<file path="src/rtl/msdap_pkg.sv">
// Shared constants and types for the MSDAP serial front end.
package msdap_pkg;

    localparam int WORD_W = 16;
    localparam int ADDR_W = 8;

    typedef enum logic [1:0] {
        IDLE    = 2'd0,
        SHIFT   = 2'd1,
        PUBLISH = 2'd2
    } rx_state_t;

endpackage

</file>
<file path="src/rtl/serial_shift_word.sv">
// One channel's MSB-first serial-to-parallel shift register.
// load_clear starts a fresh word; a shift on the same cycle makes that bit
// the first (most significant) bit of the new word.
module serial_shift_word #(
    parameter int WORD_W = 16
) (
    input  logic              clk,
    input  logic              clear,
    input  logic              load_clear,
    input  logic              shift_en,
    input  logic              bit_in,
    output logic [WORD_W-1:0] word
);

    // Shift new bits into the LSB; restart from zero on load_clear.
    always_ff @(posedge clk) begin
        if (clear) begin
            word <= '0;
        end else if (load_clear) begin
            word <= shift_en ? {{(WORD_W-1){1'b0}}, bit_in} : '0;
        end else if (shift_en) begin
            word <= {word[WORD_W-2:0], bit_in};
        end
    end

endmodule

</file>
<file path="src/rtl/serial_frame_receiver.sv">
// Captures one stereo sample per frame from the serial inputs and publishes
// the parallel words with a one-cycle strobe and a wrapping write address.
module serial_frame_receiver #(
    parameter int WORD_W = 16,
    parameter int ADDR_W = 8
) (
    input  logic              clk,
    input  logic              clear,
    input  logic              frame_pulse,
    input  logic              bit_strobe,
    input  logic              InputL,
    input  logic              InputR,
    output logic [WORD_W-1:0] dataL,
    output logic [WORD_W-1:0] dataR,
    output logic              data_valid,
    output logic [ADDR_W-1:0] wr_addr,
    output logic              frame_error
);

    import msdap_pkg::*;

    localparam int CNT_W = $clog2(WORD_W + 1);
    localparam logic [CNT_W-1:0] LAST_BIT = CNT_W'(WORD_W - 1);

    rx_state_t         state_reg;
    logic [CNT_W-1:0]  count_reg;
    // A frame pulse seen on the completing strobe starts the next frame
    // from the PUBLISH cycle, so it has to be remembered for one cycle.
    logic              pending_reg;

    logic              completing;
    logic              restart;
    logic              shift_en;
    logic [1:0]        serial_in;
    logic [WORD_W-1:0] word [2];

    assign serial_in = {InputR, InputL};

    // Decode when the shift registers restart and when they take a bit.
    always_comb begin
        completing = 1'b0;
        restart    = 1'b0;
        shift_en   = 1'b0;
        case (state_reg)
            IDLE: begin
                restart = frame_pulse;
            end
            SHIFT: begin
                completing = bit_strobe && (count_reg == LAST_BIT);
                restart    = frame_pulse && !completing;
            end
            PUBLISH: begin
                restart = frame_pulse || pending_reg;
            end
            default: begin
                restart = 1'b0;
            end
        endcase
        shift_en = bit_strobe && (restart || (state_reg == SHIFT));
    end

    // Index 0 is the left channel, index 1 the right channel.
    generate
        for (genvar gi = 0; gi < 2; gi++) begin : g_chan
            serial_shift_word #(
                .WORD_W(WORD_W)
            ) u_shift (
                .clk        (clk),
                .clear      (clear),
                .load_clear (restart),
                .shift_en   (shift_en),
                .bit_in     (serial_in[gi]),
                .word       (word[gi])
            );
        end
    endgenerate

    // Frame FSM: bit counting, publish strobe, address and sticky error.
    always_ff @(posedge clk) begin
        if (clear) begin
            state_reg   <= IDLE;
            count_reg   <= '0;
            pending_reg <= 1'b0;
            dataL       <= '0;
            dataR       <= '0;
            data_valid  <= 1'b0;
            wr_addr     <= '0;
            frame_error <= 1'b0;
        end else begin
            data_valid <= 1'b0;
            case (state_reg)
                IDLE: begin
                    if (frame_pulse) begin
                        state_reg <= SHIFT;
                        count_reg <= CNT_W'(bit_strobe);
                    end
                end
                SHIFT: begin
                    if (completing) begin
                        // Publish includes the bit arriving this cycle.
                        dataL       <= {word[0][WORD_W-2:0], InputL};
                        dataR       <= {word[1][WORD_W-2:0], InputR};
                        data_valid  <= 1'b1;
                        count_reg   <= count_reg + 1'b1;
                        pending_reg <= frame_pulse;
                        state_reg   <= PUBLISH;
                    end else if (frame_pulse) begin
                        frame_error <= 1'b1;
                        count_reg   <= CNT_W'(bit_strobe);
                    end else if (bit_strobe) begin
                        count_reg <= count_reg + 1'b1;
                    end
                end
                PUBLISH: begin
                    wr_addr     <= wr_addr + 1'b1;
                    pending_reg <= 1'b0;
                    if (frame_pulse || pending_reg) begin
                        state_reg <= SHIFT;
                        count_reg <= CNT_W'(bit_strobe);
                    end else begin
                        state_reg <= IDLE;
                        count_reg <= '0;
                    end
                end
                default: begin
                    state_reg <= IDLE;
                    count_reg <= '0;
                end
            endcase
        end
    end

endmodule
</file>
<file path="config.mk">
export PLATFORM = asap7
export DESIGN_NAME = serial_frame_receiver
export DESIGN_NICKNAME = d
export VERILOG_FILES = /design/src/rtl/msdap_pkg.sv /design/src/rtl/serial_shift_word.sv /design/src/rtl/serial_frame_receiver.sv
export SDC_FILE = /design/constraint.sdc
export NUM_CORES = 1
export LEC_CHECK = 0
export ABC_AREA = 1
export BUFFER_PORTS_ARGS = -buffer_cell BUFx2_ASAP7_75t_R
export CAP_MARGIN = 10
export CORE_MARGIN = 0.75
export CORE_UTILIZATION = 53
export CORNER = TC
export DETAILED_ROUTE_END_ITERATION = 7
export GPL_TIMING_DRIVEN = 0
export HOLD_SLACK_MARGIN = 5.0
export PLACE_DENSITY = 0.75
export SETUP_SLACK_MARGIN = 20.0
export SLEW_MARGIN = 20
export SYNTH_ARGS = -nofsm -noshare
export SYNTH_HDL_FRONTEND = slang
export SYNTH_SLANG_ARGS = --single-unit
</file>
<file path="constraint.sdc">
# times in ps, capacitances in fF
create_clock -name clk -period 270 [get_ports clk]
set_clock_uncertainty 15 [all_clocks]
set_input_delay 27 -clock clk [delete_from_list [all_inputs] [get_ports clk]]
set_output_delay 27 -clock clk [all_outputs]
set_load 0.5 [all_outputs]
</file>
# After elaboration in Yosys (flattened, before gate mapping)

Cells that the tools add are included.

Output and inout bits: 42
Logic and storage cells: 56
Bits in registers: 80

Bitwise operators: 2
Reductions and logical operators: 15
Equality and inequality tests: 6
Add/subtract/negate cells: 2
Muxes and demuxes: 21

Operators by type and width:

| cell                | number |
|---|---|
| $mux 15             | 4 |
| $mux 5              | 4 |
| $pmux 5 s3          | 1 |
| $add 8x1->8 const B | 1 |
| $reduce_and 2->1    | 4 |
| $mux 1              | 7 |
| $pmux 2 s3          | 1 |
| $add 5x1->5 const B | 1 |
| $eq 5x4->1 const B  | 1 |
| $mux 2              | 2 |
| $ne 2x2->1 const B  | 2 |
| $ne 4x4->1 const B  | 1 |
| $reduce_bool 2->1   | 2 |
| $logic_and 1x1->1   | 3 |
| $pmux 1 s3          | 1 |
| $reduce_and 3->1    | 1 |
| $eq 2x1->1 const B  | 1 |
| $eq 2x2->1 const B  | 1 |
| $logic_not 2->1     | 1 |
| $logic_or 1x1->1    | 2 |
| $not 1->1           | 2 |
| $pmux 1 s2          | 1 |
| $reduce_or 2->1     | 1 |
| $logic_not 1->1     | 1 |

# Logic depth before layout (Yosys ltp)

Gate-level depths: netlist of the first run.

Depth after elaboration: 9
Depth in mapped cells: 9
Mapped depth without buffers: 8

# Hierarchy

Synthesis of the first run repeated with hierarchy kept, for this count alone.

Cells, all modules: 455
Area total of the unflattened synthesis: 57.022 µm²

By module, submodules not included:

| module                | instances | area each (µm²) | seq. area each (µm²) | cells an instance |
|---|---|---|---|---|
| serial_frame_receiver | 1         | 31.799          | 14.580               | 247 |
| serial_shift_word     | 2         | 12.612          | 4.666                | 104 |

# Least setup slack after synthesis of the first run

No wires, ideal clock.

Kind: reg-to-reg
Start point: reg state_reg[1]
End point: reg wr_addr[5]
Setup time: 20.4 ps
Arrival time: 236.1 ps
Period minus slack after synthesis: 271.4 ps
Path buffers: 0
Path slack: -1.4 ps
Cell stages (with the launch flop): 9
Path through: DFFHQNx1 INVx3 AND3x1 NAND2x1 NOR2x1 NAND2x1 NOR2x1 AND2x2 NOR2x2

Cells in the longest elaborated chain, start to end: 1

Ends and longest elaborated chain:

| item                   | RTL line                     | text |
|---|---|---|
| start, declared        | serial_frame_receiver.sv:25  | `rx_state_t state_reg;` |
| start signal, assigned | serial_frame_receiver.sv:81  | `state_reg <= IDLE;` |
| start signal, assigned | serial_frame_receiver.sv:94  | `state_reg <= SHIFT;` |
| start signal, assigned | serial_frame_receiver.sv:106 | `state_reg <= PUBLISH;` |
| $eq 2x2->1             | serial_frame_receiver.sv:91  | `case (state_reg)` |
| end signal, assigned   | serial_frame_receiver.sv:115 | `wr_addr <= wr_addr + 1'b1;` |
| end, declared          | serial_frame_receiver.sv:16  | `output logic [ADDR_W-1:0] wr_addr,` |

No other way between the ends.
A chain may end at the register's enable or synchronous reset.

# Final worst setup path of the first run

Start point: reg count_reg[0]
End point: reg g_chan[0].u_shift.word[14]

Cells in the longest elaborated chain, start to end: 8
Elaborated cells on any way between the ends: 9
Classes of those cells: eq/ne (1); mux (2); reduce/logical (6)

Ends and longest elaborated chain:

| item                        | RTL line                     | text |
|---|---|---|
| start, declared             | serial_frame_receiver.sv:26  | `logic [CNT_W-1:0] count_reg;` |
| start signal, assigned      | serial_frame_receiver.sv:95  | `count_reg <= CNT_W'(bit_strobe);` |
| start signal, assigned      | serial_frame_receiver.sv:104 | `count_reg <= count_reg + 1'b1;` |
| start signal, assigned      | serial_frame_receiver.sv:109 | `count_reg <= CNT_W'(bit_strobe);` |
| $eq 5x4->1 (*)              | serial_frame_receiver.sv:49  | `completing = bit_strobe && (count_reg == LAST_BIT);` |
| $logic_and 1x1->1 (*)       | serial_frame_receiver.sv:49  |  |
| $logic_not 1->1 (*)         | serial_frame_receiver.sv:50  | `restart = frame_pulse && !completing;` |
| $logic_and 1x1->1 (*)       | serial_frame_receiver.sv:50  |  |
| $pmux 1 s3 (*)              | serial_frame_receiver.sv:44  | `case (state_reg)` |
| $logic_or 1x1->1            | serial_frame_receiver.sv:59  | `shift_en = bit_strobe && (restart \|\| (state_reg == SHIFT));` |
| $logic_and 1x1->1           | serial_frame_receiver.sv:59  |  |
| $reduce_bool 2->1 (no line) | -                            |  |
| end signal, assigned        | serial_shift_word.sv:20      | `word <= shift_en ? {{(WORD_W-1){1'b0}}, bit_in} : '0;` |
| end signal, assigned        | serial_shift_word.sv:22      | `word <= {word[WORD_W-2:0], bit_in};` |
| end, declared               | serial_shift_word.sv:12      | `output logic [WORD_W-1:0] word` |

Mark *: on every way between the ends. The rest lies on a longest branch, timed or not.

==> out/results.env, run 1 <==
DRT_ITER0_DRC=96
DRC=0
CLKLATENCYLATEPIN_PS=65
AREA_DELTA_SYNTH_FINAL_PCT=24.95
POWER_PER_UNIT_OF_STANDARD_CELL_AREA_nW_PER_UM2=10050
DIE_BOUNDARY_HEIGHT_UM=11.44
TOTAL_POWER_uW=657.4
BUFFER_PORTS.INSERTED=47
SETUP.WORST_PATH.END_CLASS='flop'
HTREE_NUM_LEVELS=3
SYNTH-COMPOUND-AREA-SHARE_PCT=28.01
HOLD-PATH-CELL-COUNT=5
GRT_MAX_DEGREE=14
NETS=506
LEAKAGEPOWER_nW=70.57
GLOBALPLACE.CONGESTION=0.5366
CRITICAL_PATH_PEAK_FANOUT=5
MAX-CLOCK-PATH-BUFFERS=2
HOLD-PATH-ENDPOINT='pending_reg$_SDFFE_PP0P_'
GLOBALROUTE.TOTALOVERFLOW=0
SYNTH.AREA.TOP_CELLS='DFFHQNx1 (45%), AO21x1 (11%), AOI21x1 (8.9%)'
CELL_AREA_REPORTED_AFTER_DETAILED_PLACEMENT_UM2=57.91
WORST_SETUP_HOLD_PATH_CLK_SLEW_PS=41
YOSYS.AREA_SHARE.ADDER_PCT=0
TIMING.CRITICAL_PATH.ARRIVAL_PS=306
REG2REGPATHDEPTH=6
SYNTHDOMINANTCELLAREASHARE_PCT=44.54
LAYOUT_TOP_REGISTERS='g_chan.u_shift.word (30), dataL (16), dataR (16)'
INTERNAL_POWER_uW=498.4
TIMING.FINAL.MAX_SLEW_VIOLATIONS=0
DRIVE_ABOVE_1_SHARE_PCT=33.07
MAX_FFS_PER_REGISTER=30
FIRST_GLOBAL_VIAS=3422
PATH_CLASS='flop to flop'
ASYNC_FLOP_SHARE_PCT=0
FP-ROW-COUNT=36
MOST_FREQUENTLY_USED_FLOP_MASTER_AFTER_SYNTHESIS='DFFHQNx1'
FINAL.SETUP.TNS_PS=0
SETUP-VIOLATIONS-FINAL=0
NETS_IN_THE_SYNTHESIZED_NETLIST=402
POSTLAYOUTCOREUTIL_PCT=68.12
TIMING.CRITICAL_PATH.FROM_TYPE='flop'
POWER.SHARE.SWITCHING_PCT=24.17
HOLD_VIOL_FINAL=0
COMBINATIONAL_FAMILY_WITH_THE_MOST_AREA_AFTER_SYNTHESIS='compound AO/OA/AOI/OAI gates'
ROUTEDWLPERCELL_UM=1.622
SYN_INST=396
DIE_AREA_UM2=130.9
SYNTH-XOR-AREA-SHARE_PCT=0.3062
FINALWORSTPATHREQUIREDPERIOD_PS=269.3
POSTSYNTHREGISTERBITS=80
MIN-DELAY-START='frame_pulse'
WORST_EP_REQUIRED_TIME_PS=306
WL_UM=936
WORST_HOLD_PATH_TYPE='input port to flop'
FLOORPLAN.DIE.WIDTH_UM=11.44
YOSYSWARNINGCOUNT=1
DP.CELLS=515
ROUTE.DETAILED.VIAS_PER_INST=6.302
TIMING.FMAX_MHz=3713
TIMING.REG2REG.SETUP_SLACK_PS=0.7
POST-SYNTH-TOP-AREA-CELL='DFFHQNx1'
SYNTH_SIMPLE_GATE_AREA_SHARE_PCT=15.95
RSZ_0062_RAISED_AFTER_GLOBAL_ROUTING='yes'
CLOCK-SINKS=80
DP_SLACK_PS=-17.42
SYN_AREA_UM2=52.37
FIRST_PASS_GRT_WIRE_LENGTH_UM=1560
MAX-CAP-VIOLATIONS=0
CORE_AREA_UM2=96.05
INITIAL_UTILIZATION_PCT=54.52
POWER.SHARE.COMBINATIONAL_PCT=9.0
DIODES=0
WORST_PIN_SLEW_PS=59.38
CLK_ROOT_BUFFER_CELL='BUFx2'
SLEW_HEADROOM_PCT=81.45
SYNTH.AVG_CELL_AREA_UM2=0.1323
REGISTER_WITH_THE_MOST_FLIP_FLOPS='g_chan.u_shift.word'
VIAS=3636
DESIGN_AREA_UM2=65.44
WHS_PS=11.74
HPWL_UM=635.4
R2R-END='g_chan[0].u_shift.word[14]$_SDFFE_PP0P_'
SEQ_POWER_SHARE_PCT=53.4
DETAIL_ROUTE.FIRST_PASS.ITERATIONS=2
ANTENNA_VIOLATING_NETS_POST_ROUTE=0
TRITONCTS_CLOCK_TREE='done'
OUTCOME='finished, final reports clean'
WORSTREG2REGSTART='count_reg[0]$_SDFFE_PP0P_'
NETLIST-CELL-TYPE-COUNT=28
P_SWITCHING_uW=158.9
SYNTH_SEQ_AREA_SHARE_PCT=44.54
IOS=48
WORST_IR_DROP_VDD_mV=4.346
FIN_WS_PS=0.6763
TIMING.FINAL.CRIT_SHARE_PCT=99.75
POST_LAYOUT_NONFILLER_INSTANCES=577
GLOBAL_ROUTE.USAGE.TOTAL_PCT=8.951
CTS-BUFFERS-INSERTED=9
CLOCK_POWER_SHARE_PCT=37.6
==> metal layers <==
layer  up-vias  wire (um)  GRT usage, %
M1        1510          -             -
M2        1950        383         20.67
M3         147        460         17.75
M4          29         74         2.797
M5           0         18         2.433
M6           0          0             0
M7           -          0             0
==> area by class of cell <==
type | count | area, um^2
Tap cell | 72 | 2.100
Buffer | 26 | 3.397
Timing Repair Buffer | 92 | 8.121
Clock inverter | 2 | 0.1750
Inverter | 59 | 2.858
Multi-Input combinational cell | 231 | 23.53
Clock buffer | 14 | 1.793
Timing Repair inverter | 1 | 0.1166
Sequential cell | 80 | 23.34
Fill cell | 506 | 30.62
==> what timing repair did <==
item / CTS / global route
hold buffers: 12 / 1
cloned: 8 / 0
resized for setup: 24 / 5
endpoints found under the setup margin: 69 / 68
setup buffers: 20 / 5
pin swaps: 11 / 8
endpoints found under the hold margin: 31 / 1
==> cells in the mapped netlist (5+ instances only) <==
| library cell | n |
|---|---|
| AND2x2 | 5 |
| BUFx2 | 15 |
| AND3x1 | 35 |
| AO21x1 | 67 |
| INVx1 | 50 |
| NOR2x1 | 14 |
| BUFx6f | 8 |
| DFFHQNx1 | 80 |
| AOI21x1 | 40 |
| NAND2x1 | 15 |
| INVx2 | 5 |
| OAI21x1 | 31 |
==> worst max-delay path, stage by stage, from the launching register on <==
cell	delay, ps
DFFHQNx1	68
INVx3	16
NAND2x2	10
OR4x2	49
AOI21x1	33
BUFx6f	29
AND4x2	33
==> cell usage in the layout (no fill, tap or decap), drive strengths merged, types with 2 or more instances in the layout <==
cell	Yosys	layout
AND3	35	35
BUF	26	132
NAND2	17	17
OR4	2	2
AOI21	40	40
DFFHQN	80	80
OA21	3	3
AO21	68	68
OR3	4	4
OAI21	31	31
AND4	2	2
NAND3	4	4
NOR2	17	17
INV	59	62
AND2	5	5
==> power by group through the flow <==
stage	clock (mW)	combinational [mW]	sequential, mW
after floorplan	0	0.0428	0.367
after global placement	0	0.0505	0.367
after detailed placement	0	0.0507	0.367
after CTS	0.248	0.0580	0.351
after global routing	0.260	0.0619	0.351
final	0.247	0.0594	0.351
==> cell families after synthesis <==
| group | after synthesis |
|---|---|
| AO/OA/AOI/OAI | 143 |
| AND/OR/NAND/NOR | 87 |
| buffers and inverters | 85 |
| flip-flops | 80 |
| XOR/XNOR | 1 |
==> worst max-delay path by stage <==
stage	startpoint	end	slack [ps]	cells past startpoint
2_1_floorplan	state_reg[1]$_SDFFE_PP0P_	dataL[5]$_SDFFE_PP0P_	5	7
3_3_place_gp	state_reg[1]$_SDFFE_PP0P_	dataR[13]$_SDFFE_PP0P_	-17	7
3_5_place_dp	state_reg[1]$_SDFFE_PP0P_	dataL[3]$_SDFFE_PP0P_	-17	7
4_1_cts	count_reg[0]$_SDFFE_PP0P_	g_chan[0].u_shift.word[14]$_SDFFE_PP0P_	-6	6
5_1_grt	count_reg[0]$_SDFFE_PP0P_	g_chan[0].u_shift.word[14]$_SDFFE_PP0P_	-7	6
6_report	count_reg[0]$_SDFFE_PP0P_	g_chan[0].u_shift.word[14]$_SDFFE_PP0P_	0.7	6
No activity file was read; power rests on OpenSTA's default activity.
==> run 2, diff against run 1 <==
SETUP_SLACK_MARGIN = 2.0   (was 20.0)
==> run 2 against run 1 <==
Non-clock buffer count decreased by 10. Flip-flop and latch count unchanged. Critical path depth unchanged. Register-to-register slack about the same. Fmax about the same. Clock-buffer cell count decreased by 2. Sequential share of layout area increased by 1.5 points. Clock power decreased by 7%. Via count decreased by 4.3%. Utilization decreased by 2.7 points. Setup slack got worse by 0.13 ps. Combinational power decreased by 1%. Critical endpoint unchanged.
==> out/results.env, run 2 (synthesized netlist as in run 1, its figures left out) <==
DIODES=0  # unchanged
AREA_DELTA_SYNTH_FINAL_PCT=20.02
DRIVE_ABOVE_1_SHARE_PCT=31.38  # -1.7 points
RSZ_0062_RAISED_AFTER_GLOBAL_ROUTING='yes'
WORST_PIN_SLEW_PS=57.29  # -2.085 ps
SETUP-VIOLATIONS-FINAL=0  # unchanged
REGISTER_WITH_THE_MOST_FLIP_FLOPS='g_chan.u_shift.word'
CLKLATENCYLATEPIN_PS=69  # +4 ps
SLEW_HEADROOM_PCT=82.10  # +0.65 points
MAX-CAP-VIOLATIONS=0  # unchanged
FIRST_GLOBAL_VIAS=3399  # -0.67%
DESIGN_AREA_UM2=62.85  # -3.9%
GLOBALROUTE.TOTALOVERFLOW=0  # unchanged
CLOCK-SINKS=80  # unchanged
HOLD_VIOL_FINAL=0  # unchanged
HPWL_UM=632.2  # -0.50%
CRIT_FAMILY='simple AND/OR/NAND/NOR gates'
MAX_FFS_PER_REGISTER=30  # unchanged
CRITICAL_PATH.CELL_CHAIN='INVx3, NAND2x2, OR4x2, AOI21x1, BUFx6f, AND4x2'
TIMING.FMAX_MHz=3711  # about the same
WORST_HOLD_PATH_TYPE='input port to flop'
TIMING.CRITICAL_PATH.SLOWEST_STAGE_CELL='DFFHQNx1'
DRC=0  # unchanged
CORE_AREA_UM2=96.05  # unchanged
POWER_PER_UNIT_OF_STANDARD_CELL_AREA_nW_PER_UM2=10170  # +1.3%
FINALWORSTPATHREQUIREDPERIOD_PS=269.5  # +0.1330 ps
WORSTPATHBUFFERINVERTERCOUNT=2  # unchanged
VIAS=3481  # -4.3%
CRITICAL_PATH_PEAK_FANOUT=5  # unchanged
LAYOUT.CELLS.MOST_COMMON_LIST='BUFx2 (85), DFFHQNx1 (79), AO21x1 (67), INVx1 (50), AOI21x1 (40)'
WORST_IR_DROP_VDD_mV=4.612  # +6.1%
CLK_ROOT_BUFFER_CELL='BUFx2'
WORST_SETUP_HOLD_PATH_CLK_SLEW_PS=45  # +4 ps
GLOBALPLACE.CONGESTION=0.5322  # -0.82%
GRT_MAX_DEGREE=15  # +1
FP-ROW-COUNT=36  # unchanged
PATH_CLASS='flop to flop'
DP.CELLS=515  # unchanged
TIMING.CRITICAL_PATH.FROM_TYPE='flop'
WL_UM=885  # -5.4%
TIMING.CRITICAL_PATH.ARRIVAL_PS=308  # +2 ps
TRITONCTS_CLOCK_TREE='done'
BUFFER_PORTS.INSERTED=47  # unchanged
TIMING.FINAL.MAX_SLEW_VIOLATIONS=0  # unchanged
POSTLAYOUTCOREUTIL_PCT=65.44  # -2.7 points
POST_LAYOUT_NONFILLER_INSTANCES=566  # -1.9%
INITIAL_UTILIZATION_PCT=54.52  # unchanged
FLOORPLAN.DIE.WIDTH_UM=11.44  # unchanged
ROUTEDWLPERCELL_UM=1.564  # -3.6%
LEAKAGEPOWER_nW=63.60  # -9.9%
NETS=495  # -2.2%
DRT_ITER0_DRC=76  # -21%
IOS=48  # unchanged
WORST_EP_REQUIRED_TIME_PS=308  # +2 ps
LAYOUT.CELLS.MOST_COMMON='BUFx2'
ROUTE.DETAILED.VIAS_PER_INST=6.150  # -2.4%
DIE_AREA_UM2=130.9  # unchanged
DETAIL_ROUTE.FIRST_PASS.ITERATIONS=3  # +1
SETUP.WORST_PATH.END_CLASS='flop'
HTREE_NUM_LEVELS=3  # unchanged
CTS-BUFFERS-INSERTED=9  # unchanged
DIE_BOUNDARY_HEIGHT_UM=11.44  # unchanged
GLOBAL_ROUTE.USAGE.TOTAL_PCT=8.611  # -0.34 points
OUTCOME='finished, final reports clean'
LAYOUT_TOP_REGISTERS='g_chan.u_shift.word (30), dataL (16), dataR (16)'
CELL_AREA_REPORTED_AFTER_DETAILED_PLACEMENT_UM2=57.91  # unchanged
FILLERINSTANCES=542  # +7.1%
FIRST_PASS_GRT_WIRE_LENGTH_UM=1505  # -3.5%
ANTENNA_VIOLATING_NETS_POST_ROUTE=0  # unchanged
SLOWEST_DELAY_PS=69  # about the same
MAX-CLOCK-PATH-BUFFERS=2  # unchanged
TIMING.FINAL.CRIT_SHARE_PCT=99.80  # about the same
## run 2: worst paths after layout
check | start | endpoint | slack (ps) | cells after the start
max | count_reg[0]$_SDFFE_PP0P_ | g_chan[0].u_shift.word[14]$_SDFFE_PP0P_ | 0.5 | 6
max reg2reg | count_reg[0]$_SDFFE_PP0P_ | g_chan[0].u_shift.word[14]$_SDFFE_PP0P_ | 0.5 | 6
min reg2reg | dataR[11]$_SDFFE_PP0P_ | dataR[11]$_SDFFE_PP0P_ | 35 | 1
min | clear | dataL[11]$_SDFFE_PP0P_ | 12 | 5
## run 2: area by class of cell
type / instances / area, um^2 / share of cell area, %
buffer: 25 / 2.901 / 4.616
clock buffer: 12 / 1.414 / 2.250
clock inverter: 4 / 0.3791 / 0.6031
inverter: 59 / 2.814 / 4.477
multi-input combinational: 231 / 23.27 / 37.02
sequential: 80 / 23.34 / 37.14
tap: 72 / 2.100 / 3.340
timing repair buffer: 83 / 6.634 / 10.55
## run 2: power by group
part / internal [mW] / total (mW) / leakage, nW / switching [mW]
sequential: 0.349 / 0.351 / 17.6 / 0.00113
combinational: 0.0243 / 0.0587 / 43.8 / 0.0343
clock: 0.101 / 0.230 / 2.23 / 0.129
total: 0.475 / 0.639 / 63.6 / 0.165
## run 2: stage by stage
stage,setup TNS (ps),setup WS (ps),power [mW],hold slack [ps]
after floorplan,0,4.820,0.4097,19.00
after global placement,-580.7,-18.40,0.4175,37.68
after detailed placement,-668.9,-19.60,0.4179,37.84
after CTS,-5.322,-3.133,0.6385,7.556
after global routing,-12.50,-3.569,0.6553,10.31
final,0,0.5433,0.6393,11.66
## run 2: worst min-delay path: cells and delay by family
kind	cells	cell delay, ps
AO/OA/AOI/OAI	2	27
buffers and inverters	3	61
## run 2: routing by layer
metal | vias to the layer above | wire (um) | GRT usage [%]
M1 | 1488 | - | -
M2 | 1825 | 379 | 19.86
M3 | 135 | 422 | 16.82
M4 | 33 | 60 | 2.647
M5 | 0 | 22 | 2.745
M6 | 0 | 0 | 0
M7 | - | 0 | 0
## run 2: repair_timing
item,4_1_cts,5_1_grt
setup endpoints to repair,63,65
pin swaps,6,9
gates resized for setup,3,5
gates cloned,2,0
hold buffers,14,0
setup buffers,13,7
endpoints found under the hold margin,37,0
==> run 3, diff against run 2 <==
CORE_MARGIN = not set   (was 0.75)
GPL_TIMING_DRIVEN = not set   (was 0)
==> run 3 against run 2 <==
Cell area decreased by 4.8%. Hold slack worse by 3.4 ps. Sequential share of layout area rose by 1.9 points. Flip-flop and latch count did not move. Utilization shrank 3.2 points. Clock power about the same. Sequential power hardly changed. Power fell by 0.94%. Routed wire length fell by 0.34%. First-iteration DRC count increased by 43%. Combinational power shrank 11%. Critical path type unchanged. Largest cell class unchanged.
==> out/results.env, run 3 (synthesized netlist as in run 1, its figures left out) <==
MAX-CLOCK-PATH-BUFFERS=2  # unchanged
FINAL.SETUP.TNS_PS=0  # unchanged
WORST_IR_DROP_VDD_mV=3.252  # -29%
CORE_AREA_UM2=96.05  # unchanged
DRT_ITER0_DRC=109  # +43%
MAX_FFS_PER_REGISTER=30  # unchanged
TIMING.CRITICAL_PATH.ARRIVAL_PS=298  # -9 ps
LAYOUT.CELLS.MOST_COMMON='DFFHQNx1'
SETUP-VIOLATIONS-FINAL=0  # unchanged
RSZ_0062_RAISED_AFTER_GLOBAL_ROUTING='yes'
WORSTREG2REGSTART='count_reg[0]$_SDFFE_PP0P_'
TOPROUTINGLAYERUSED='M5'
DRIVE_ABOVE_1_SHARE_PCT=26.67  # -4.7 points
LEAKAGEPOWER_nW=56.62  # -11%
R2R-END='g_chan[1].u_shift.word[0]$_SDFFE_PP0P_'
OUTCOME='finished, final reports clean'
WORST_SETUP_HOLD_PATH_CLK_SLEW_PS=36  # -9 ps
ROUTEDWLPERCELL_UM=1.642  # +5.0%
AREA_DELTA_SYNTH_FINAL_PCT=14.23
HPWL_UM=602  # -4.8%
CP-STARTPOINT='count_reg[0]$_SDFFE_PP0P_'
DETAIL_ROUTE.FIRST_PASS.ITERATIONS=3  # unchanged
TIMING.REG2REG.SETUP_SLACK_PS=6  # +5 ps
HOLD-PATH-ENDPOINT='count_reg[0]$_SDFFE_PP0P_'
TIMING.CRITICAL_PATH.FROM_TYPE='flop'
DRC=0  # unchanged
PATH_CLASS='flop to flop'
M4_WIRELENGTH_UM=74  # +23%
GRT_MAX_DEGREE=40  # +25
TIMING.FINAL.CRIT_SHARE_PCT=97.90  # -1.9 points
GLOBAL_ROUTE.USAGE.TOTAL_PCT=7.892  # -0.72 points
REG2REGPATHDEPTH=7  # +1
FINALWORSTPATHREQUIREDPERIOD_PS=264.3  # -5.140 ps
CLK_ROOT_BUFFER_CELL='BUFx2'
DP_SLACK_PS=6.591  # +26.19 ps
HOLD-PATH-CELL-COUNT=5  # unchanged
MIN-DELAY-START='frame_pulse'
BUFFER_PORTS.INSERTED=47  # unchanged
MAX-CAP-VIOLATIONS=0  # unchanged
HOLD_VIOL_FINAL=0  # unchanged
DIE_BOUNDARY_HEIGHT_UM=11.94  # +4.4%
FIRST_PASS_GRT_WIRE_LENGTH_UM=1445  # -4.0%
GLOBALPLACE.CONGESTION=0.5265  # -1.1%
FIRST_GLOBAL_VIAS=3254  # -4.3%
ANTENNA_VIOLATING_NETS_POST_ROUTE=0  # unchanged
NETS=466  # -5.9%
TRITONCTS_CLOCK_TREE='done'
WORST_HOLD_PATH_TYPE='input port to flop'
FLOORPLAN.DIE.WIDTH_UM=11.94  # +4.4%
LAYOUT.CELLS.MOST_COMMON_LIST='DFFHQNx1 (78), BUFx2 (68), AO21x1 (67), INVx1 (50), AOI21x1 (40)'
LAYOUT_TOP_REGISTERS='g_chan.u_shift.word (30), dataL (16), dataR (16)'
ROUTEDLENGTHM2_UM=357  # -5.8%
DIODES=0  # unchanged
WL_UM=882  # -0.34%
DESIGN_AREA_UM2=59.82  # -4.8%
CELL_AREA_REPORTED_AFTER_DETAILED_PLACEMENT_UM2=56.76  # -2.0%
WHS_PS=8.269  # -3.390 ps
DIE_AREA_UM2=142.6  # +8.9%
GLOBALROUTE.TOTALOVERFLOW=0  # unchanged
FIN_WS_PS=5.683  # +5.140 ps
HTREE_NUM_LEVELS=3  # unchanged
CLKLATENCYLATEPIN_PS=66  # -3 ps
CRITICAL_PATH_PEAK_FANOUT=8  # +3
FILLERINSTANCES=540  # -0.37%
CLOCK-SINKS=80  # unchanged
REGISTER_WITH_THE_MOST_FLIP_FLOPS='g_chan.u_shift.word'
TIMING.FMAX_MHz=3783  # +1.9%
TIMING.FINAL.MAX_SLEW_VIOLATIONS=0  # unchanged
POST_LAYOUT_NONFILLER_INSTANCES=537  # -5.1%
CTS-BUFFERS-INSERTED=9  # unchanged
SLEW_HEADROOM_PCT=63.25  # -19 points
WORST_EP_REQUIRED_TIME_PS=304  # -4 ps
ROUTE.DETAILED.VIAS_PER_INST=6.376  # +3.7%
SETUP.WORST_PATH.END_CLASS='flop'
VIAS=3424  # -1.6%
WORST_PIN_SLEW_PS=117.6  # +60.31 ps
DP.CELLS=508  # -1.4%
M3_LENGTH_UM=423  # +0.24%
FP-ROW-COUNT=36  # unchanged
INITIAL_UTILIZATION_PCT=54.52  # unchanged
POWER_PER_UNIT_OF_STANDARD_CELL_AREA_nW_PER_UM2=10590  # +4.1%
IOS=48  # unchanged
run 3: cell count changes in the layout (fill, tap and decap cells not counted), sizes merged:
cell / previous run / this run
BUF: 120 / 95
CKINVDC: 0 / 1
INV: 63 / 58
run 3: where the power goes:
part	leakage, nW	internal [mW]	switching [mW]	total [mW]
Clock	2.18	0.113	0.117	0.230
Combinational	36.8	0.0202	0.0321	0.0523
Sequential	17.6	0.350	0.00154	0.351
Total	56.6	0.483	0.151	0.633
run 3: area by class of cell:
class	instances	area (um^2)	share of cell area, %
clock buffer	16	1.793	2.998
timing repair buffer	79	6.371	10.65
inverter	59	3.018	5.045
multi-input combinational	231	23.18	38.75
tap	72	2.100	3.510
sequential	80	23.36	39.04
run 3: worst max-delay path: stages (launching register included):
cell and delay (ps):
DFFHQNx1 66, INVx3 16, NAND2x2 10, OR4x2 53, AOI21x1 27, BUFx3 33
NAND3x1 13, AOI21x1 13
run 3: how the worst max path moves through the flow:
| stage | to | slack (ps) | cells past startpoint |
|---|---|---|---|
| final | g_chan[1].u_shift.word[0]$_SDFFE_PP0P_ | 6 | 7 |
| after global routing | wr_addr[5]$_SDFFE_PP0P_ | 0.05 | 8 |
| after floorplan | dataL[5]$_SDFFE_PP0P_ | 5 | 7 |
| after detailed placement | wr_addr[5]$_SDFFE_PP0P_ | 7 | 7 |
| after CTS | wr_addr[5]$_SDFFE_PP0P_ | 3 | 7 |
| after global placement | wr_addr[5]$_SDFFE_PP0P_ | 10 | 7 |
run 3: repair_timing:
action                     CTS  global route
hold buffers                10             0
gates resized for setup      1             3
hold endpoints to repair     8             0
setup buffers                0             3
pin swaps                    0             5
setup endpoints to repair    1            21
run 3: stage by stage:
stage	util, %	total power, mW
finish	62.28	0.6333
global route	62.28	0.6486
CTS	61.73	0.6334
detailed placement	59.09	0.4155
global placement	59.09	0.4152
floorplan	-	0.4097
run 3: layer usage:
metal | vias to the layer above | GRT usage [%]
M2 | 1814 | 18.01
M7 | - | 0
M6 | 0 | 0
M5 | 0 | 2.859
M1 | 1430 | -
M3 | 153 | 15.37
M4 | 27 | 2.531
